This design was run with a modified .lib file in place of the original IHP SG13G2 PDK's. Gate delays, capacitances and power were changed (see the excerpt below), so these are not the results of the original IHP SG13G2. The PDK's .lef, .gds and wire RC files are unchanged.

==> config.mk <==
export PLATFORM = ihp-sg13g2
export DESIGN_NAME = dmem_copy_engine
export DESIGN_NICKNAME = d
export VERILOG_FILES = /design/src/rtl/dmem_copy_engine.sv
export SDC_FILE = /design/constraint.sdc
export NUM_CORES = 1
export LEC_CHECK = 0
export BUFFER_PORTS_ARGS = -buffer_cell sg13g2_buf_2
export CAP_MARGIN = 20
export CORE_MARGIN = 24
export CORE_UTILIZATION = 45
export CTS_CLUSTER_DIAMETER = 100
export CTS_CLUSTER_SIZE = 7
export DETAILED_ROUTE_END_ITERATION = 16
export LIB_FILES = /design/modified/sg13g2_stdcell_typ_1p20V_25C.lib
export PLACE_DENSITY_LB_ADDON = 0.25
export SLEW_MARGIN = 20
export SYNTH_ARGS = -nofsm -noshare
export SYNTH_HDL_FRONTEND = slang
export SYNTH_SLANG_ARGS = --single-unit
==> constraint.sdc <==
create_clock -name clk -period 4.6 [get_ports clk]
set_clock_uncertainty 0.05 [all_clocks]
set_input_delay 0.92 -clock clk [delete_from_list [all_inputs] [get_ports clk]]
set_output_delay 0.92 -clock clk [all_outputs]
set_load 0.01 [all_outputs]
==> src/rtl/dmem_copy_engine.sv <==
// Word-wide memory copy/fill engine driving a single-port memory with combinational read.
// Requests are bounds-checked before any access; copies proceed one word at a time, read before write.
module dmem_copy_engine #(
    parameter int DEPTH = 32,
    parameter int AW    = 64
) (
    input  logic          clk,
    input  logic          rst,
    input  logic          start,
    input  logic          mode,
    input  logic [AW-1:0] src_addr,
    input  logic [AW-1:0] dst_addr,
    input  logic [5:0]    length,
    input  logic [AW-1:0] fill_value,
    output logic          busy,
    output logic          done,
    output logic          err,
    output logic [AW-1:0] mem_address,
    output logic [AW-1:0] mem_write_data,
    output logic          mem_write,
    output logic          mem_read,
    input  logic [AW-1:0] mem_read_data
);

    typedef enum logic [2:0] {
        S_IDLE,
        S_CHECK,
        S_READ,
        S_WRITE,
        S_FIN
    } state_t;

    localparam logic [AW:0] DEPTH_X = (AW+1)'(DEPTH);

    state_t        state_q, state_d;
    logic [5:0]    cnt_q, cnt_d;
    logic [AW-1:0] hold_q, hold_d;

    logic          mode_q, mode_d;
    logic [AW-1:0] src_q, src_d;
    logic [AW-1:0] dst_q, dst_d;
    logic [5:0]    len_q, len_d;
    logic [AW-1:0] fill_q, fill_d;

    logic [AW:0]   len_x;
    logic [AW:0]   src_end;
    logic [AW:0]   dst_end;
    logic [AW-1:0] cnt_x;
    logic          req_bad;
    logic          last_word;

    // End addresses carry one extra bit so a huge base address cannot wrap into range.
    assign len_x     = {{(AW-5){1'b0}}, len_q};
    assign src_end   = {1'b0, src_q} + len_x;
    assign dst_end   = {1'b0, dst_q} + len_x;
    assign cnt_x     = {{(AW-6){1'b0}}, cnt_q};
    assign req_bad   = (len_x > DEPTH_X) || (dst_end > DEPTH_X) ||
                       (!mode_q && (src_end > DEPTH_X));
    assign last_word = ({1'b0, cnt_q} + 7'd1) == {1'b0, len_q};

    always_ff @(posedge clk) begin
        if (rst) begin
            state_q <= S_IDLE;
            cnt_q   <= '0;
            hold_q  <= '0;
        end else begin
            state_q <= state_d;
            cnt_q   <= cnt_d;
            hold_q  <= hold_d;
        end
    end

    always_ff @(posedge clk) begin
        mode_q <= mode_d;
        src_q  <= src_d;
        dst_q  <= dst_d;
        len_q  <= len_d;
        fill_q <= fill_d;
    end

    always_comb begin
        state_d        = state_q;
        cnt_d          = cnt_q;
        hold_d         = hold_q;
        mode_d         = mode_q;
        src_d          = src_q;
        dst_d          = dst_q;
        len_d          = len_q;
        fill_d         = fill_q;
        busy           = 1'b1;
        done           = 1'b0;
        err            = 1'b0;
        mem_read       = 1'b0;
        mem_write      = 1'b0;
        mem_address    = '0;
        mem_write_data = '0;

        case (state_q)
            S_IDLE: begin
                busy = 1'b0;
                if (start) begin
                    mode_d  = mode;
                    src_d   = src_addr;
                    dst_d   = dst_addr;
                    len_d   = length;
                    fill_d  = fill_value;
                    cnt_d   = '0;
                    state_d = S_CHECK;
                end
            end

            // A zero-length request completes even if its addresses are out of range.
            S_CHECK: begin
                if (len_q == 6'd0) begin
                    state_d = S_FIN;
                end else if (req_bad) begin
                    err     = 1'b1;
                    state_d = S_IDLE;
                end else begin
                    state_d = mode_q ? S_WRITE : S_READ;
                end
            end

            S_READ: begin
                mem_read    = 1'b1;
                mem_address = src_q + cnt_x;
                hold_d      = mem_read_data;
                state_d     = S_WRITE;
            end

            S_WRITE: begin
                mem_write      = 1'b1;
                mem_address    = dst_q + cnt_x;
                mem_write_data = mode_q ? fill_q : hold_q;
                cnt_d          = cnt_q + 6'd1;
                if (last_word) begin
                    state_d = S_FIN;
                end else begin
                    state_d = mode_q ? S_WRITE : S_READ;
                end
            end

            S_FIN: begin
                done    = 1'b1;
                state_d = S_IDLE;
            end

            default: begin
                busy    = 1'b0;
                state_d = S_IDLE;
            end
        endcase
    end

endmodule

==> ihp-sg13g2_excerpts/config.mk <==
# Excerpt of ihp-sg13g2/config.mk
# The design's config.mk overrides what is set with ?=.
export DONT_USE_CELLS += \
sg13g2_lgcp_1 \
sg13g2_sighold \
sg13g2_slgcp_1 \
sg13g2_dfrbp_2
export IO_PLACER_V ?= Metal2
export IO_PLACER_H ?= Metal3
export CORE_MARGIN ?= 17.5
export PLACE_DENSITY ?= 0.65
export MIN_ROUTING_LAYER    ?= Metal2
export MAX_ROUTING_LAYER    ?= Metal5
==> ihp-sg13g2_excerpts/tech.lef <==
# Excerpt of ihp-sg13g2/lef/sg13g2_tech.lef
LAYER Metal1
  TYPE ROUTING ;
  DIRECTION HORIZONTAL ;
  PITCH 0.42 ;
  WIDTH 0.16 ;
END Metal1
LAYER Metal2
  TYPE ROUTING ;
  DIRECTION VERTICAL ;
  PITCH 0.48 ;
  WIDTH 0.20 ;
END Metal2
LAYER Metal3
  TYPE ROUTING ;
  DIRECTION HORIZONTAL ;
  PITCH 0.42 ;
  WIDTH 0.20 ;
END Metal3
LAYER Metal4
  TYPE ROUTING ;
  DIRECTION VERTICAL ;
  PITCH 0.48 ;
  WIDTH 0.20 ;
END Metal4
LAYER Metal5
  TYPE ROUTING ;
  DIRECTION HORIZONTAL ;
  PITCH 0.42 ;
  WIDTH 0.20 ;
END Metal5
# Excerpt of ihp-sg13g2/lef/sg13g2_stdcell.lef
SITE CoreSite
  CLASS CORE ;
  SIZE 0.48 BY 3.78 ;
END CoreSite
==> ihp-sg13g2_excerpts/setRC.tcl <==
# Excerpt of ihp-sg13g2/setRC.tcl
# kohm/um and pF/um, for estimates until the routed wires are extracted.
set_layer_rc -layer Metal2 -resistance 2.53519E-03 -capacitance 1.69121E-04
set_layer_rc -layer Metal3 -resistance 1.54329E-03 -capacitance 1.82832E-04
set_layer_rc -layer Metal4 -resistance 6.31424E-04 -capacitance 1.66454E-04
set_layer_rc -layer Metal5 -resistance 6.84051E-04 -capacitance 8.57431E-05
set_wire_rc -signal -resistance 2.07259E-03 -capacitance 1.73072E-04
set_wire_rc -clock -resistance 2.48603E-03 -capacitance 1.44812E-04
==> ihp-sg13g2_excerpts/modified/cells.lib <==
/* modified .lib: these are not the original PDK's values */
/* An excerpt, not the whole library; the values are the modified ones that the flow read. Cells:
   for some kinds of gate, the type with the most total area after synthesis of run 1. Some cells of
   the worst setup path after layout of run 1 are included. Delay tables are given for some arcs of
   that path, cut to the rows and columns near its slews and loads. Of an arc's conditions, only
   those that set its delay on the path are kept. The other tables are samples, cut to their first
   index points. Everything else is left out. */
/* /design/modified/sg13g2_stdcell_typ_1p20V_25C.lib (modified) */
library (sg13g2_stdcell_typ_1p20V_25C) {
  delay_model : table_lookup;
  capacitive_load_unit (1,pf);
  leakage_power_unit : "1pW";
  time_unit : "1ns";
  voltage_unit : "1V";
  nom_voltage : 1.2;
  power_lut_template (POWER_7x7ds1) {
    variable_1 : input_transition_time;
    variable_2 : total_output_net_capacitance;
  }
  lu_table_template (TIMING_DELAY_7x7ds1) {
    variable_1 : input_net_transition;
    variable_2 : total_output_net_capacitance;
  }
  power_lut_template (passive_POWER_7x1ds1) {
    variable_1 : input_transition_time;
  }
  cell (sg13g2_a21oi_1) {
    area : 9.072;
    cell_leakage_power : 83.5682;
    pin (Y) {
      direction : "output";
      function : "!((A1*A2)+B1)";
    }
    pin (A1) {
      direction : "input";
      capacitance : 0.00295364;
    }
    pin (A2) {
      direction : "input";
      capacitance : 0.0029885;
    }
    pin (B1) {
      direction : "input";
      capacitance : 0.00282072;
    }
  }
  cell (sg13g2_a221oi_1) {
    area : 14.5152;
    pin (Y) {
      direction : "output";
      function : "!((A1*A2)+(B1*B2)+C1)";
      timing () {
        related_pin : "B1";
        timing_sense : negative_unate;
        timing_type : combinational;
        when : "(A1 * !A2 * B2 * !C1)";
        cell_fall (TIMING_DELAY_7x7ds1) {
          index_1 ("0.3294, 0.6408, 1.263");
          index_2 ("0.001, 0.0234");
          values ( \
            "0.116502, 0.260145", \
            "0.152553, 0.343264", \
            "0.199237, 0.460636" \
          );
        }
      }
    }
    pin (A1) {
      direction : "input";
      capacitance : 0.00290722;
    }
    pin (A2) {
      direction : "input";
      capacitance : 0.00294242;
    }
    pin (B1) {
      direction : "input";
      capacitance : 0.00286604;
    }
    pin (B2) {
      direction : "input";
      capacitance : 0.00296018;
    }
    pin (C1) {
      direction : "input";
      capacitance : 0.00279878;
    }
  }
  cell (sg13g2_and2_1) {
    area : 9.072;
    cell_leakage_power : 158.251;
    pin (X) {
      direction : "output";
      function : "(A*B)";
      timing () {
        related_pin : "A";
        timing_sense : positive_unate;
        timing_type : combinational;
        cell_rise (TIMING_DELAY_7x7ds1) {
          index_1 ("0.0186, 0.0966, 0.174");
          index_2 ("0.001, 0.0234");
          values ( \
            "0.0656345, 0.133731", \
            "0.0975023, 0.166563", \
            "0.118415, 0.188293" \
          );
        }
      }
    }
    pin (A) {
      direction : "input";
      capacitance : 0.0033816;
    }
    pin (B) {
      direction : "input";
      capacitance : 0.00337304;
    }
  }
  cell (sg13g2_buf_1) {
    area : 7.2576;
    cell_leakage_power : 80.5314;
    pin (X) {
      direction : "output";
      function : "A";
    }
    pin (A) {
      direction : "input";
      capacitance : 0.00215022;
    }
  }
  cell (sg13g2_buf_2) {
    area : 9.072;
    pin (X) {
      direction : "output";
      function : "A";
      timing () {
        related_pin : "A";
        timing_sense : positive_unate;
        timing_type : combinational;
        cell_rise (TIMING_DELAY_7x7ds1) {
          index_1 ("0.174, 0.3294");
          index_2 ("0.001, 0.0468, 0.078");
          values ( \
            "0.0894771, 0.144726, 0.178002", \
            "0.116122, 0.174585, 0.207319" \
          );
        }
      }
    }
    pin (A) {
      direction : "input";
      capacitance : 0.0024883;
    }
  }
  cell (sg13g2_dfrbpq_1) {
    area : 48.9888;
    cell_leakage_power : 372.677;
    pin (Q) {
      direction : "output";
      function : "IQ";
      timing () {
        related_pin : "CLK";
        timing_sense : non_unate;
        timing_type : rising_edge;
        cell_rise (TIMING_DELAY_7x7ds1) {
          index_1 ("0.0186, 0.0966");
          index_2 ("0.0234, 0.039");
          values ( \
            "0.1994, 0.238385", \
            "0.233732, 0.272821" \
          );
        }
      }
    }
    pin (CLK) {
      direction : "input";
      capacitance : 0.0026312;
      internal_power () {
        rise_power (passive_POWER_7x1ds1) {
          index_1 ("0.0186, 0.0966");
          values ( \
            "0.0113782, 0.0109803" \
          );
        }
      }
    }
    pin (D) {
      direction : "input";
      capacitance : 0.00134864;
    }
    pin (RESET_B) {
      direction : "input";
      capacitance : 0.00483233;
    }
    ff (IQ,IQN) {
      clear : "RESET_B'";
      clocked_on : "CLK";
      next_state : "D";
    }
  }
  cell (sg13g2_inv_1) {
    area : 5.4432;
    cell_leakage_power : 78.124;
    pin (Y) {
      direction : "output";
      function : "!(A)";
      timing () {
        related_pin : "A";
        timing_sense : negative_unate;
        timing_type : combinational;
        cell_rise (TIMING_DELAY_7x7ds1) {
          index_1 ("0.0186, 0.0966, 0.174");
          index_2 ("0.001, 0.0234, 0.039");
          values ( \
            "0.0230325, 0.0950845, 0.143513", \
            "0.0446134, 0.142664, 0.193023", \
            "0.0553944, 0.180354, 0.236585" \
          );
        }
      }
    }
    pin (A) {
      direction : "input";
      capacitance : 0.00263805;
    }
  }
  cell (sg13g2_mux2_1) {
    area : 18.144;
    cell_leakage_power : 248.802;
    pin (X) {
      direction : "output";
      function : "(!S*A0)+(S*A1)";
      timing () {
        related_pin : "A0";
        timing_sense : positive_unate;
        timing_type : combinational;
        cell_rise (TIMING_DELAY_7x7ds1) {
          index_1 ("0.0186, 0.0966");
          index_2 ("0.001, 0.0234");
          values ( \
            "0.0552114, 0.104564", \
            "0.0800298, 0.129615" \
          );
        }
      }
      internal_power () {
        related_pin : "S";
        rise_power (POWER_7x7ds1) {
          index_1 ("0.0186, 0.0966, 0.174");
          index_2 ("0.001, 0.0234, 0.039");
          values ( \
            "0.0172459, 0.017969, 0.0180213", \
            "0.0170723, 0.0177588, 0.0178697", \
            "0.017013, 0.017565, 0.017682" \
          );
        }
      }
    }
    pin (A0) {
      direction : "input";
      capacitance : 0.00389277;
    }
    pin (A1) {
      direction : "input";
      capacitance : 0.00403845;
    }
    pin (S) {
      direction : "input";
      capacitance : 0.00707043;
    }
  }
  cell (sg13g2_nand2_1) {
    area : 7.2576;
    cell_leakage_power : 87.7452;
    pin (Y) {
      direction : "output";
      function : "!(A*B)";
      internal_power () {
        related_pin : "B";
        rise_power (POWER_7x7ds1) {
          index_1 ("0.0186, 0.0966, 0.174");
          index_2 ("0.001, 0.0234, 0.039");
          values ( \
            "0.00193733, 0.00208386, 0.00205935", \
            "0.00178582, 0.00194866, 0.00195382", \
            "0.00190137, 0.00188742, 0.00192427" \
          );
        }
      }
    }
    pin (A) {
      direction : "input";
      capacitance : 0.00380943;
    }
    pin (B) {
      direction : "input";
      capacitance : 0.00393112;
    }
  }
  cell (sg13g2_nand4_1) {
    area : 10.8864;
    pin (Y) {
      direction : "output";
      function : "!(A*B*C*D)";
      timing () {
        related_pin : "A";
        timing_sense : negative_unate;
        timing_type : combinational;
        cell_fall (TIMING_DELAY_7x7ds1) {
          index_1 ("0.0186, 0.0966, 0.174");
          index_2 ("0.001, 0.0234");
          values ( \
            "0.0617136, 0.255107", \
            "0.0899465, 0.291061", \
            "0.109839, 0.326965" \
          );
        }
      }
    }
    pin (A) {
      direction : "input";
      capacitance : 0.00378976;
    }
    pin (B) {
      direction : "input";
      capacitance : 0.00397365;
    }
    pin (C) {
      direction : "input";
      capacitance : 0.00399837;
    }
    pin (D) {
      direction : "input";
      capacitance : 0.00395913;
    }
  }
  cell (sg13g2_nor2_1) {
    area : 7.2576;
    cell_leakage_power : 52.2418;
    pin (Y) {
      direction : "output";
      function : "!(A+B)";
    }
    pin (A) {
      direction : "input";
      capacitance : 0.00328393;
    }
    pin (B) {
      direction : "input";
      capacitance : 0.00315258;
    }
  }
  cell (sg13g2_nor3_1) {
    area : 9.072;
    pin (Y) {
      direction : "output";
      function : "!(A+B+C)";
      timing () {
        related_pin : "A";
        timing_sense : negative_unate;
        timing_type : combinational;
        cell_rise (TIMING_DELAY_7x7ds1) {
          index_1 ("0.0966, 0.174, 0.3294");
          index_2 ("0.001, 0.0234");
          values ( \
            "0.129972, 0.38479", \
            "0.149696, 0.412347", \
            "0.176059, 0.462305" \
          );
        }
      }
    }
    pin (A) {
      direction : "input";
      capacitance : 0.00325186;
    }
    pin (B) {
      direction : "input";
      capacitance : 0.00326404;
    }
    pin (C) {
      direction : "input";
      capacitance : 0.00313066;
    }
  }
  cell (sg13g2_o21ai_1) {
    area : 9.072;
    cell_leakage_power : 136.771;
    pin (Y) {
      direction : "output";
      function : "!((A1+A2)*B1)";
      timing () {
        related_pin : "A1";
        timing_sense : negative_unate;
        timing_type : combinational;
        cell_rise (TIMING_DELAY_7x7ds1) {
          index_1 ("0.0186, 0.0966, 0.174");
          index_2 ("0.001, 0.0234");
          values ( \
            "0.0541416, 0.181138", \
            "0.0772321, 0.207386", \
            "0.092246, 0.22985" \
          );
        }
      }
    }
    pin (A1) {
      direction : "input";
      capacitance : 0.00431558;
    }
    pin (A2) {
      direction : "input";
      capacitance : 0.00427597;
    }
    pin (B1) {
      direction : "input";
      capacitance : 0.00410833;
    }
  }
  cell (sg13g2_or2_1) {
    area : 9.072;
    cell_leakage_power : 147.066;
    pin (X) {
      direction : "output";
      function : "(A+B)";
    }
    pin (A) {
      direction : "input";
      capacitance : 0.00318469;
    }
    pin (B) {
      direction : "input";
      capacitance : 0.00296328;
    }
  }
  cell (sg13g2_or3_1) {
    area : 12.7008;
    pin (X) {
      direction : "output";
      function : "(A+B+C)";
      timing () {
        related_pin : "A";
        timing_sense : positive_unate;
        timing_type : combinational;
        cell_fall (TIMING_DELAY_7x7ds1) {
          index_1 ("0.0186, 0.0966, 0.174");
          index_2 ("0.001, 0.0234");
          values ( \
            "0.162217, 0.253649", \
            "0.195167, 0.286788", \
            "0.218169, 0.311233" \
          );
        }
      }
    }
    pin (A) {
      direction : "input";
      capacitance : 0.00334656;
    }
    pin (B) {
      direction : "input";
      capacitance : 0.00326064;
    }
    pin (C) {
      direction : "input";
      capacitance : 0.00309997;
    }
  }
  cell (sg13g2_tiehi) {
    area : 7.2576;
    cell_leakage_power : 58.0661;
    pin (L_HI) {
      direction : "output";
      function : "1";
    }
  }
  cell (sg13g2_xnor2_1) {
    area : 14.5152;
    cell_leakage_power : 132.442;
    pin (Y) {
      direction : "output";
      function : "!(A^B)";
      timing () {
        related_pin : "A";
        timing_sense : non_unate;
        timing_type : combinational;
        cell_rise (TIMING_DELAY_7x7ds1) {
          index_1 ("0.0186, 0.0966");
          index_2 ("0.001, 0.0234, 0.039");
          values ( \
            "0.0386212, 0.132355, 0.196206", \
            "0.0581758, 0.155194, 0.219304" \
          );
        }
      }
    }
    pin (A) {
      direction : "input";
      capacitance : 0.00674615;
    }
    pin (B) {
      direction : "input";
      capacitance : 0.00610597;
    }
  }
}
# results with the modified .lib
# Use of the excerpt's cells after synthesis of run 1
[synth_cell_usage]
columns = ["cell_type", "n", "total_area_um2"]
rows = [
  ["dfrbpq_1", 272, 13325.0],
  ["mux2_1", 247, 4481.6],
  ["nand2_1", 285, 2068.4],
  ["buf_1", 255, 1850.7],
  ["a21oi_1", 201, 1823.5],
  ["nor2_1", 116, 841.9],
  ["xnor2_1", 51, 740.3],
  ["nor3_1", 58, 526.2],
  ["nand4_1", 45, 489.9],
  ["o21ai_1", 52, 471.7],
  ["and2_1", 42, 381.0],
  ["inv_1", 39, 212.3],
  ["a221oi_1", 13, 188.7],
  ["or2_1", 19, 172.4],
  ["buf_2", 11, 99.8],
  ["or3_1", 7, 88.9],
  ["tiehi", 1, 7.3],
  ["types not in the excerpt (16)", 360, 4031.1],
  ["total", 2074, 31800.5],
]

# Slew, load and delay along the final worst setup path of run 1
# Extracted parasitics: loads include the wires, and delays are computed at the effective capacitance, not at the whole load.
[layout_launch]
path_type = "flip-flop to output port"
launch_clock_arrival_ns = 0.2296
[layout_path_arcs]
columns = ["cell_type", "pins", "edge_in_out", "input_wire_delay_ns", "input_slew_ns", "fanout", "load_pF", "cell_delay_ns", "out_arrival_ns"]
rows = [
  ["dfrbpq_1", "CLK -> Q", "rise -> rise", 0.0000, 0.0187, 8, 0.0376, 0.2345, 0.4641],
  ["nand3b_1", "B -> Y", "rise -> fall", 0.0003, 0.1417, 6, 0.0505, 0.4391, 0.9035],
  ["buf_1", "A -> X", "fall -> fall", 0.0004, 0.4651, 5, 0.0423, 0.1931, 1.0970],
  ["buf_1", "A -> X", "fall -> fall", 0.0005, 0.1058, 8, 0.0362, 0.1313, 1.2288],
  ["or3_1", "A -> X", "fall -> fall", 0.0005, 0.0894, 3, 0.0110, 0.2332, 1.4625],
  ["a221oi_1", "A1 -> Y", "fall -> rise", 0.0001, 0.0741, 3, 0.0207, 0.2835, 1.7462],
  ["nand2_1", "A -> Y", "rise -> fall", 0.0001, 0.2942, 3, 0.0186, 0.2252, 1.9714],
  ["nor2_1", "A -> Y", "fall -> rise", 0.0004, 0.1856, 2, 0.0115, 0.1933, 2.1652],
  ["nand4_1", "A -> Y", "rise -> fall", 0.0001, 0.1578, 1, 0.0066, 0.1591, 2.3244],
  ["nor3_2", "C -> Y", "fall -> rise", 0.0000, 0.1382, 6, 0.0535, 0.4170, 2.7414],
  ["a221oi_1", "B1 -> Y", "rise -> fall", 0.0005, 0.4566, 1, 0.0146, 0.2297, 2.9717],
  ["nor3_1", "A -> Y", "fall -> rise", 0.0003, 0.1796, 1, 0.0154, 0.3199, 3.2919],
  ["buf_2", "A -> X", "rise -> rise", 0.0003, 0.2884, 1, 0.0162, 0.1281, 3.4202],
]
[layout_capture]
arrival_time_ns = 3.4206
required_ns = 3.6300
setup_slack_ns = 0.2094

# results with the modified .lib
==> impl_metrics.ini, run 1 <==
[outcome]
status = complete, no violations

[drt]
highest_layer = Metal5
wl_metal2_um = 42600
vias_per_cell = 6.03
vias = 16200
metal4_wirelength_um = 3540
antenna_left = 0
wl_per_cell_um = 31.7
drt-total-wl_um = 84800
metal3_length_um = 38500
post-route-drc-count = 0
drtPass1Iterations = 4
drt_iter0_markers = 911

[pwr]
switching_share_pct = 20.2
combPwrFrac_pct = 16.3
vdd_drop_max_v = 0.00574
intPower_uw = 6010
power.density_nw_per_um2 = 196
power_uw = 7530
p_leak_uw = 2.04
p_seq_share_pct = 52.2
clockPowerShare_pct = 31.5
p_sw_uw = 1520

[timing]
worst_pin_slew_ns = 0.698
grt_setup_unrepaired = no
fmax_ghz = 0.228
setup-tns-final_ns = 0
period_share_pct = 95.4
slew_headroom_pct = 72.2
drv_fanout = 0
setup_viol = 0
min_period_ns = 4.39
hold_viol_final = 0
slew_violations = 0

[global_route]
track_usage_pct = 10.9
grt_pass1_wl_um = 123000
grt_max_degree = 9
gr-total-overflow = 0
grt_pass1_vias = 16400
antenna_found_initial = 0

[synthesis]
postSynthRegisterBits = 272
synth.avg_cell_area_um2 = 15.3
yosysSeqAreaShare_pct = 41.9
yosysWarnings = 1
ys.flop_type = dfrbpq_1
synth_area_um2 = 31800
synth_cell_types = 33
postSynthCellCount = 2074

[clocking]
numCtsBuffers = 49
cts.clk_slew.worst_paths_ns = 0.02
cts-root-buf = buf_8
cts_hold_buf = 0
cts_setup_buffers = 0
clk_latency_ns = 0.23
htree_levels = 3
cts_sinks = 272
cts_tree = built
cts_resized = 0
clk_path_buf_depth = 3

[die]
fp.dieW_um = 314
start_util_pct = 45.9
row_count = 69
die_y_um = 314
tapcell.inserted = 0
pin_count = 399
die-area_um2 = 98500
coreArea_um2 = 69200

[setup_path]
worstPathRequired_ns = 3.63
worstSetupEndpointType = output port
reg2reg_depth = 10
cp_max_fo = 8
rr_endpoint = state_q[1]
r2r_setup_slack_ns = 1.66
crit_path_start_kind = flop
crit_path_start = state_q[0]
critPathArrivalTime_ns = 3.42
regToRegStartpoint = dst_q[13]
crit_type = flop to output port

[cells_and_area]
final_nets = 2944
fillCellCount = 3888
syn_to_final_growth_pct = 20.9
diodes = 0
multi_input_area_um2 = 16100
drive_gt1_share_pct = 17.2
regArea_um2 = 13300

[min_path]
hold_path_class = flop to flop
hp-start = fill_q[5]
min_path_cells = 1
hold_end = fill_q[5]

[placement]
dp_hpwl_um = 70300
gp_congestion = 0.567
portBuffers = 398

[run]
maxCapViolations = 0
## through the flow
stage / utilization (%) / hold slack [ns] / instances / area [um2] / setup WS, ns
final: 55.6 / 0.214 / 2679 / 38500 / 0.209
after global placement: 52.5 / 0.210 / 2627 / 36400 / 0.652
after detailed placement: 52.5 / 0.211 / 2627 / 36400 / 0.557
after CTS: 55.6 / 0.218 / 2679 / 38500 / 0.271
after floorplan: - / 0.203 / 2345 / 33800 / 1.54
after global routing: 55.6 / 0.223 / 2679 / 38500 / 0.00499
## state kept, by name (all words and copies together) (netlist names)
name / count
mode_q: 1
hold_q: 64
fill_q: 64
dst_q: 64
src_q: 64
cnt_q: 6
len_q: 6
state_q: 3
## power groups by stage
stage / Clock (uW) / Sequential, uW / Combinational, uW
final: 2370 / 3930 / 1230
after global routing: 2480 / 3970 / 1320
after CTS: 2390 / 3930 / 1220
after detailed placement: 0 / 3940 / 1220
after global placement: 0 / 3930 / 1200
after floorplan: 0 / 3690 / 1200
## Yosys cell counts (4+ instances only)
library cell,instances,area share [%]
mux2_1,247,14
and3_1,23,0.92
or2_1,19,0.54
or3_1,7,0.28
xnor2_1,51,2.3
nand4_1,45,1.5
nor3_2,5,0.26
nand3b_1,11,0.44
and4_1,11,0.50
buf_1,255,5.8
nand2_1,285,6.5
nor2_1,116,2.6
dfrbpq_1,272,42
a21oi_1,201,5.7
nor2b_1,19,0.54
and2_1,42,1.2
nor4_1,42,1.4
a22oi_1,12,0.41
xor2_1,28,1.3
buf_4,5,0.23
a21o_1,22,0.88
nand3_1,77,2.2
buf_2,11,0.31
inv_1,39,0.67
nand2b_1,88,2.5
buf_8,4,0.30
a221oi_1,13,0.59
nor4_2,4,0.27
nor3_1,58,1.7
or4_1,8,0.37
o21ai_1,52,1.5
## worst max-delay path, cell delays in order (launching register included)
cell      delay, ns
dfrbpq_1       0.23
nand3b_1       0.44
buf_1          0.19
buf_1          0.13
or3_1          0.23
a221oi_1       0.28
nand2_1        0.23
nor2_1         0.19
nand4_1        0.16
nor3_2         0.42
a221oi_1       0.23
nor3_1         0.32
buf_2          0.13
## metal layers
metal / vias up / global-route usage [%]
Metal4: 17 / 0.445
Metal2: 7475 / 25.9
Metal5: - / 0.0383
Metal1: 8160 / -
Metal3: 515 / 18.0
## placed cells by master, fill, tap and decap left out, types with 8 or more instances in the layout
cell type  instances
a21o_1            22
a21oi_1          201
a221oi_1          13
a22oi_1           12
and2_1            42
and3_1            23
and4_1            11
buf_1            159
buf_16            40
buf_2            399
buf_8             11
dfrbpq_1         272
inv_1             39
mux2_1           247
nand2_1          285
nand2b_1          88
nand3_1           77
nand3b_1          11
nand4_1           45
nor2_1           116
nor2b_1           19
nor3_1            58
nor4_1            42
o21ai_1           52
or2_1             19
or4_1              8
tiehi            272
xnor2_1           51
xor2_1            28
## layout make-up
cell class,count,area share [%]
repair buffers,558,12.4
clock inverters,1,0.0189
clock buffers,51,5.39
flip-flops and latches,272,34.6
multi-input cells,1486,41.8
tie cells,272,5.13
inverters,39,0.552
## worst max-delay path by stage
stage                       to  cells past startpoint
2_1_floorplan              err                     11
3_3_place_gp   mem_address[40]                     13
3_5_place_dp   mem_address[52]                     12
4_1_cts        mem_address[52]                     12
5_1_grt        mem_address[40]                     13
6_report       mem_address[52]                     12
## kinds of logic after synthesis
logic type / synth area share (%)
xor gates and xnor gates: 3.61
DFF: 41.9
and+or+nand+nor: 23.8
muxes: 14.1
other: 0.0228
buffers and inverters: 7.47
AOI/OAI and AO/OA: 9.10
Power figures use the tool's default switching activity.
==> inputs of run 2 (changes only) <==
--- a/config.mk
+++ b/config.mk
@@ -9,11 +9,12 @@
 export CAP_MARGIN = 20
 export CORE_MARGIN = 24
 export CORE_UTILIZATION = 45
+export CTS_BUF_LIST = sg13g2_buf_4 sg13g2_buf_8 sg13g2_buf_16
 export CTS_CLUSTER_DIAMETER = 100
 export CTS_CLUSTER_SIZE = 7
 export DETAILED_ROUTE_END_ITERATION = 16
 export LIB_FILES = /design/modified/sg13g2_stdcell_typ_1p20V_25C.lib
-export PLACE_DENSITY_LB_ADDON = 0.25
+export PLACE_DENSITY = 0.79
 export SLEW_MARGIN = 20
 export SYNTH_ARGS = -nofsm -noshare
 export SYNTH_HDL_FRONTEND = slang
# results with the modified .lib
==> run 2 against run 1 <==
Against the previous run:
- global-route usage about the same
- setup slack gained 0.064 ns
- sequential share of layout area is essentially flat
- largest cell class unchanged
- die area did not move
- fmax is 1.5% higher
- clock power about the same
- first-iteration DRC count is 36% higher
- total power decreased by 0.33%
- non-clock buffer count decreased by 2
- cell area is essentially flat
- critical path depth down 1
- critical path type unchanged
==> impl_metrics.ini, run 2 (same netlist as run 1, synthesis figures left out) <==
[clocking]
cts.clk_slew.worst_paths_ns = 0.02
clk_path_buf_depth = 3
numCtsBuffers = 49
cts_tree = built
clk_latency_ns = 0.23
cts-root-buf = buf_8
cts_sinks = 272
htree_levels = 3
cts_setup_buffers = 0

[pwr]
vdd_drop_max_v = 0.00753
p_leak_uw = 2.03
switching_share_pct = 20.1
intPower_uw = 5990
power.density_nw_per_um2 = 195
p_sw_uw = 1510
p_seq_share_pct = 52.4
clockPowerShare_pct = 31.4
combPwrFrac_pct = 16.2

[placement]
portBuffers = 398
dp_hpwl_um = 71000
place_ws_ns = 0.471
gp_congestion = 0.572

[timing]
setup_viol = 0
worst_pin_slew_ns = 0.623
hold_viol_final = 0
fmax_ghz = 0.231
setup_ws_ns = 0.274
slew_headroom_pct = 75.2
grt_setup_unrepaired = no
setup-tns-final_ns = 0
slew_violations = 0
period_share_pct = 94.1
drv_fanout = 0
min_period_ns = 4.33

[drt]
drtPass1Iterations = 5
post-route-drc-count = 0
drt-total-wl_um = 85500
vias = 16500
wl_per_cell_um = 31.9
vias_per_cell = 6.17
drt_iter0_markers = 1236
antenna_left = 0

[global_route]
grt_pass1_wl_um = 123000
track_usage_pct = 10.9
grt_max_degree = 9
antenna_found_initial = 0
gr-total-overflow = 0
grt_pass1_vias = 16200

[setup_path]
worstPathRequired_ns = 3.63
worstSetupEndpointType = output port
cp_max_fo = 8
critPathArrivalTime_ns = 3.36
crit_path_start_kind = flop
crit_type = flop to output port

[die]
pin_count = 399
coreArea_um2 = 69200
row_count = 69
die_y_um = 314
die-area_um2 = 98500
start_util_pct = 45.9
tapcell.inserted = 0
fp.dieW_um = 314

[cells_and_area]
final_nets = 2942
final_cell_mix = 398 x buf_2, 285 x nand2_1, 272 x dfrbpq_1, 272 x tiehi, 247 x mux2_1
fin_util_pct = 55.5
final_common_cell = buf_2
fillCellCount = 3896
diodes = 0
drive_gt1_share_pct = 17.1
syn_to_final_growth_pct = 20.9

[run]
maxCapViolations = 0

[outcome]
status = complete, no violations

[min_path]
hold_path_class = flop to flop
==> run 2: cell types whose count changed in the layout (fill, tap and decap cells not counted) <==
cell and change:
buf_8 -1, nor2b_1 -1, nor2b_2 +1, inv_1 +3
buf_1 -1, buf_2 -1
==> run 2: what timing repair did <==
| item | CTS | global route |
|---|---|---|
| gates resized for setup | 0 | 1 |
| endpoints found under the hold margin | 0 | 0 |
| hold buffers | 0 | 0 |
| setup endpoints to repair | 0 | 1 |
==> run 2: per-layer routing <==
metal,GRT usage [%],vias up,routed length [um]
Metal1,-,8165,-
Metal5,0,-,73
Metal3,16.1,688,34900
Metal2,28.4,7659,45700
Metal4,0.458,20,4880
==> run 2: power groups by stage <==
stage,sequential (uW),clock [uW],combinational [uW]
floorplan,3690,0,1200
global placement,3930,0,1170
detailed placement,3940,0,1200
CTS,3930,2380,1200
global route,3960,2470,1300
finish,3930,2360,1220
==> run 2: final timing paths <==
path / from / end / slack [ns] / cells past startpoint
worst max-delay path: state_q[0] / mem_address[32] / 0.27 / 11
worst min-delay path: fill_q[14] / fill_q[14] / 0.22 / 1
worst max register to register: len_q[4] / state_q[1] / 1.63 / 13
worst min register to register: fill_q[14] / fill_q[14] / 0.22 / 1
==> run 2: layout make-up <==
cell class / count / area, um2 / share of cell area (%)
multi-input combinational: 1486 / 16100 / 41.9
clock inverter: 4 / 23.6 / 0.0614
sequential: 272 / 13300 / 34.7
tie: 272 / 1970 / 5.14
inverter: 39 / 212 / 0.552
timing repair buffer: 556 / 4760 / 12.4
clock buffer: 50 / 2050 / 5.33
==> run 2: metrics by stage <==
step	hold slack [ns]	cell area [um2]	power, uW	instances
floorplan	0.203	33800	4890	2345
global route	0.221	38400	7730	2679
finish	0.216	38400	7500	2679
global placement	0.211	36400	5100	2625
CTS	0.217	38400	7500	2679
detailed placement	0.212	36400	5140	2625
==> run 2: critical path: stages, from the launching register on <==
cell and delay, ns:
dfrbpq_1 0.23, nand3b_1 0.40, mux2_1 0.18, nor3_1 0.15
a21oi_1 0.13, a221oi_1 0.33, a221oi_1 0.33, nor3_1 0.43
nor2b_2 0.40, a221oi_1 0.12, nor3_1 0.29, buf_2 0.14
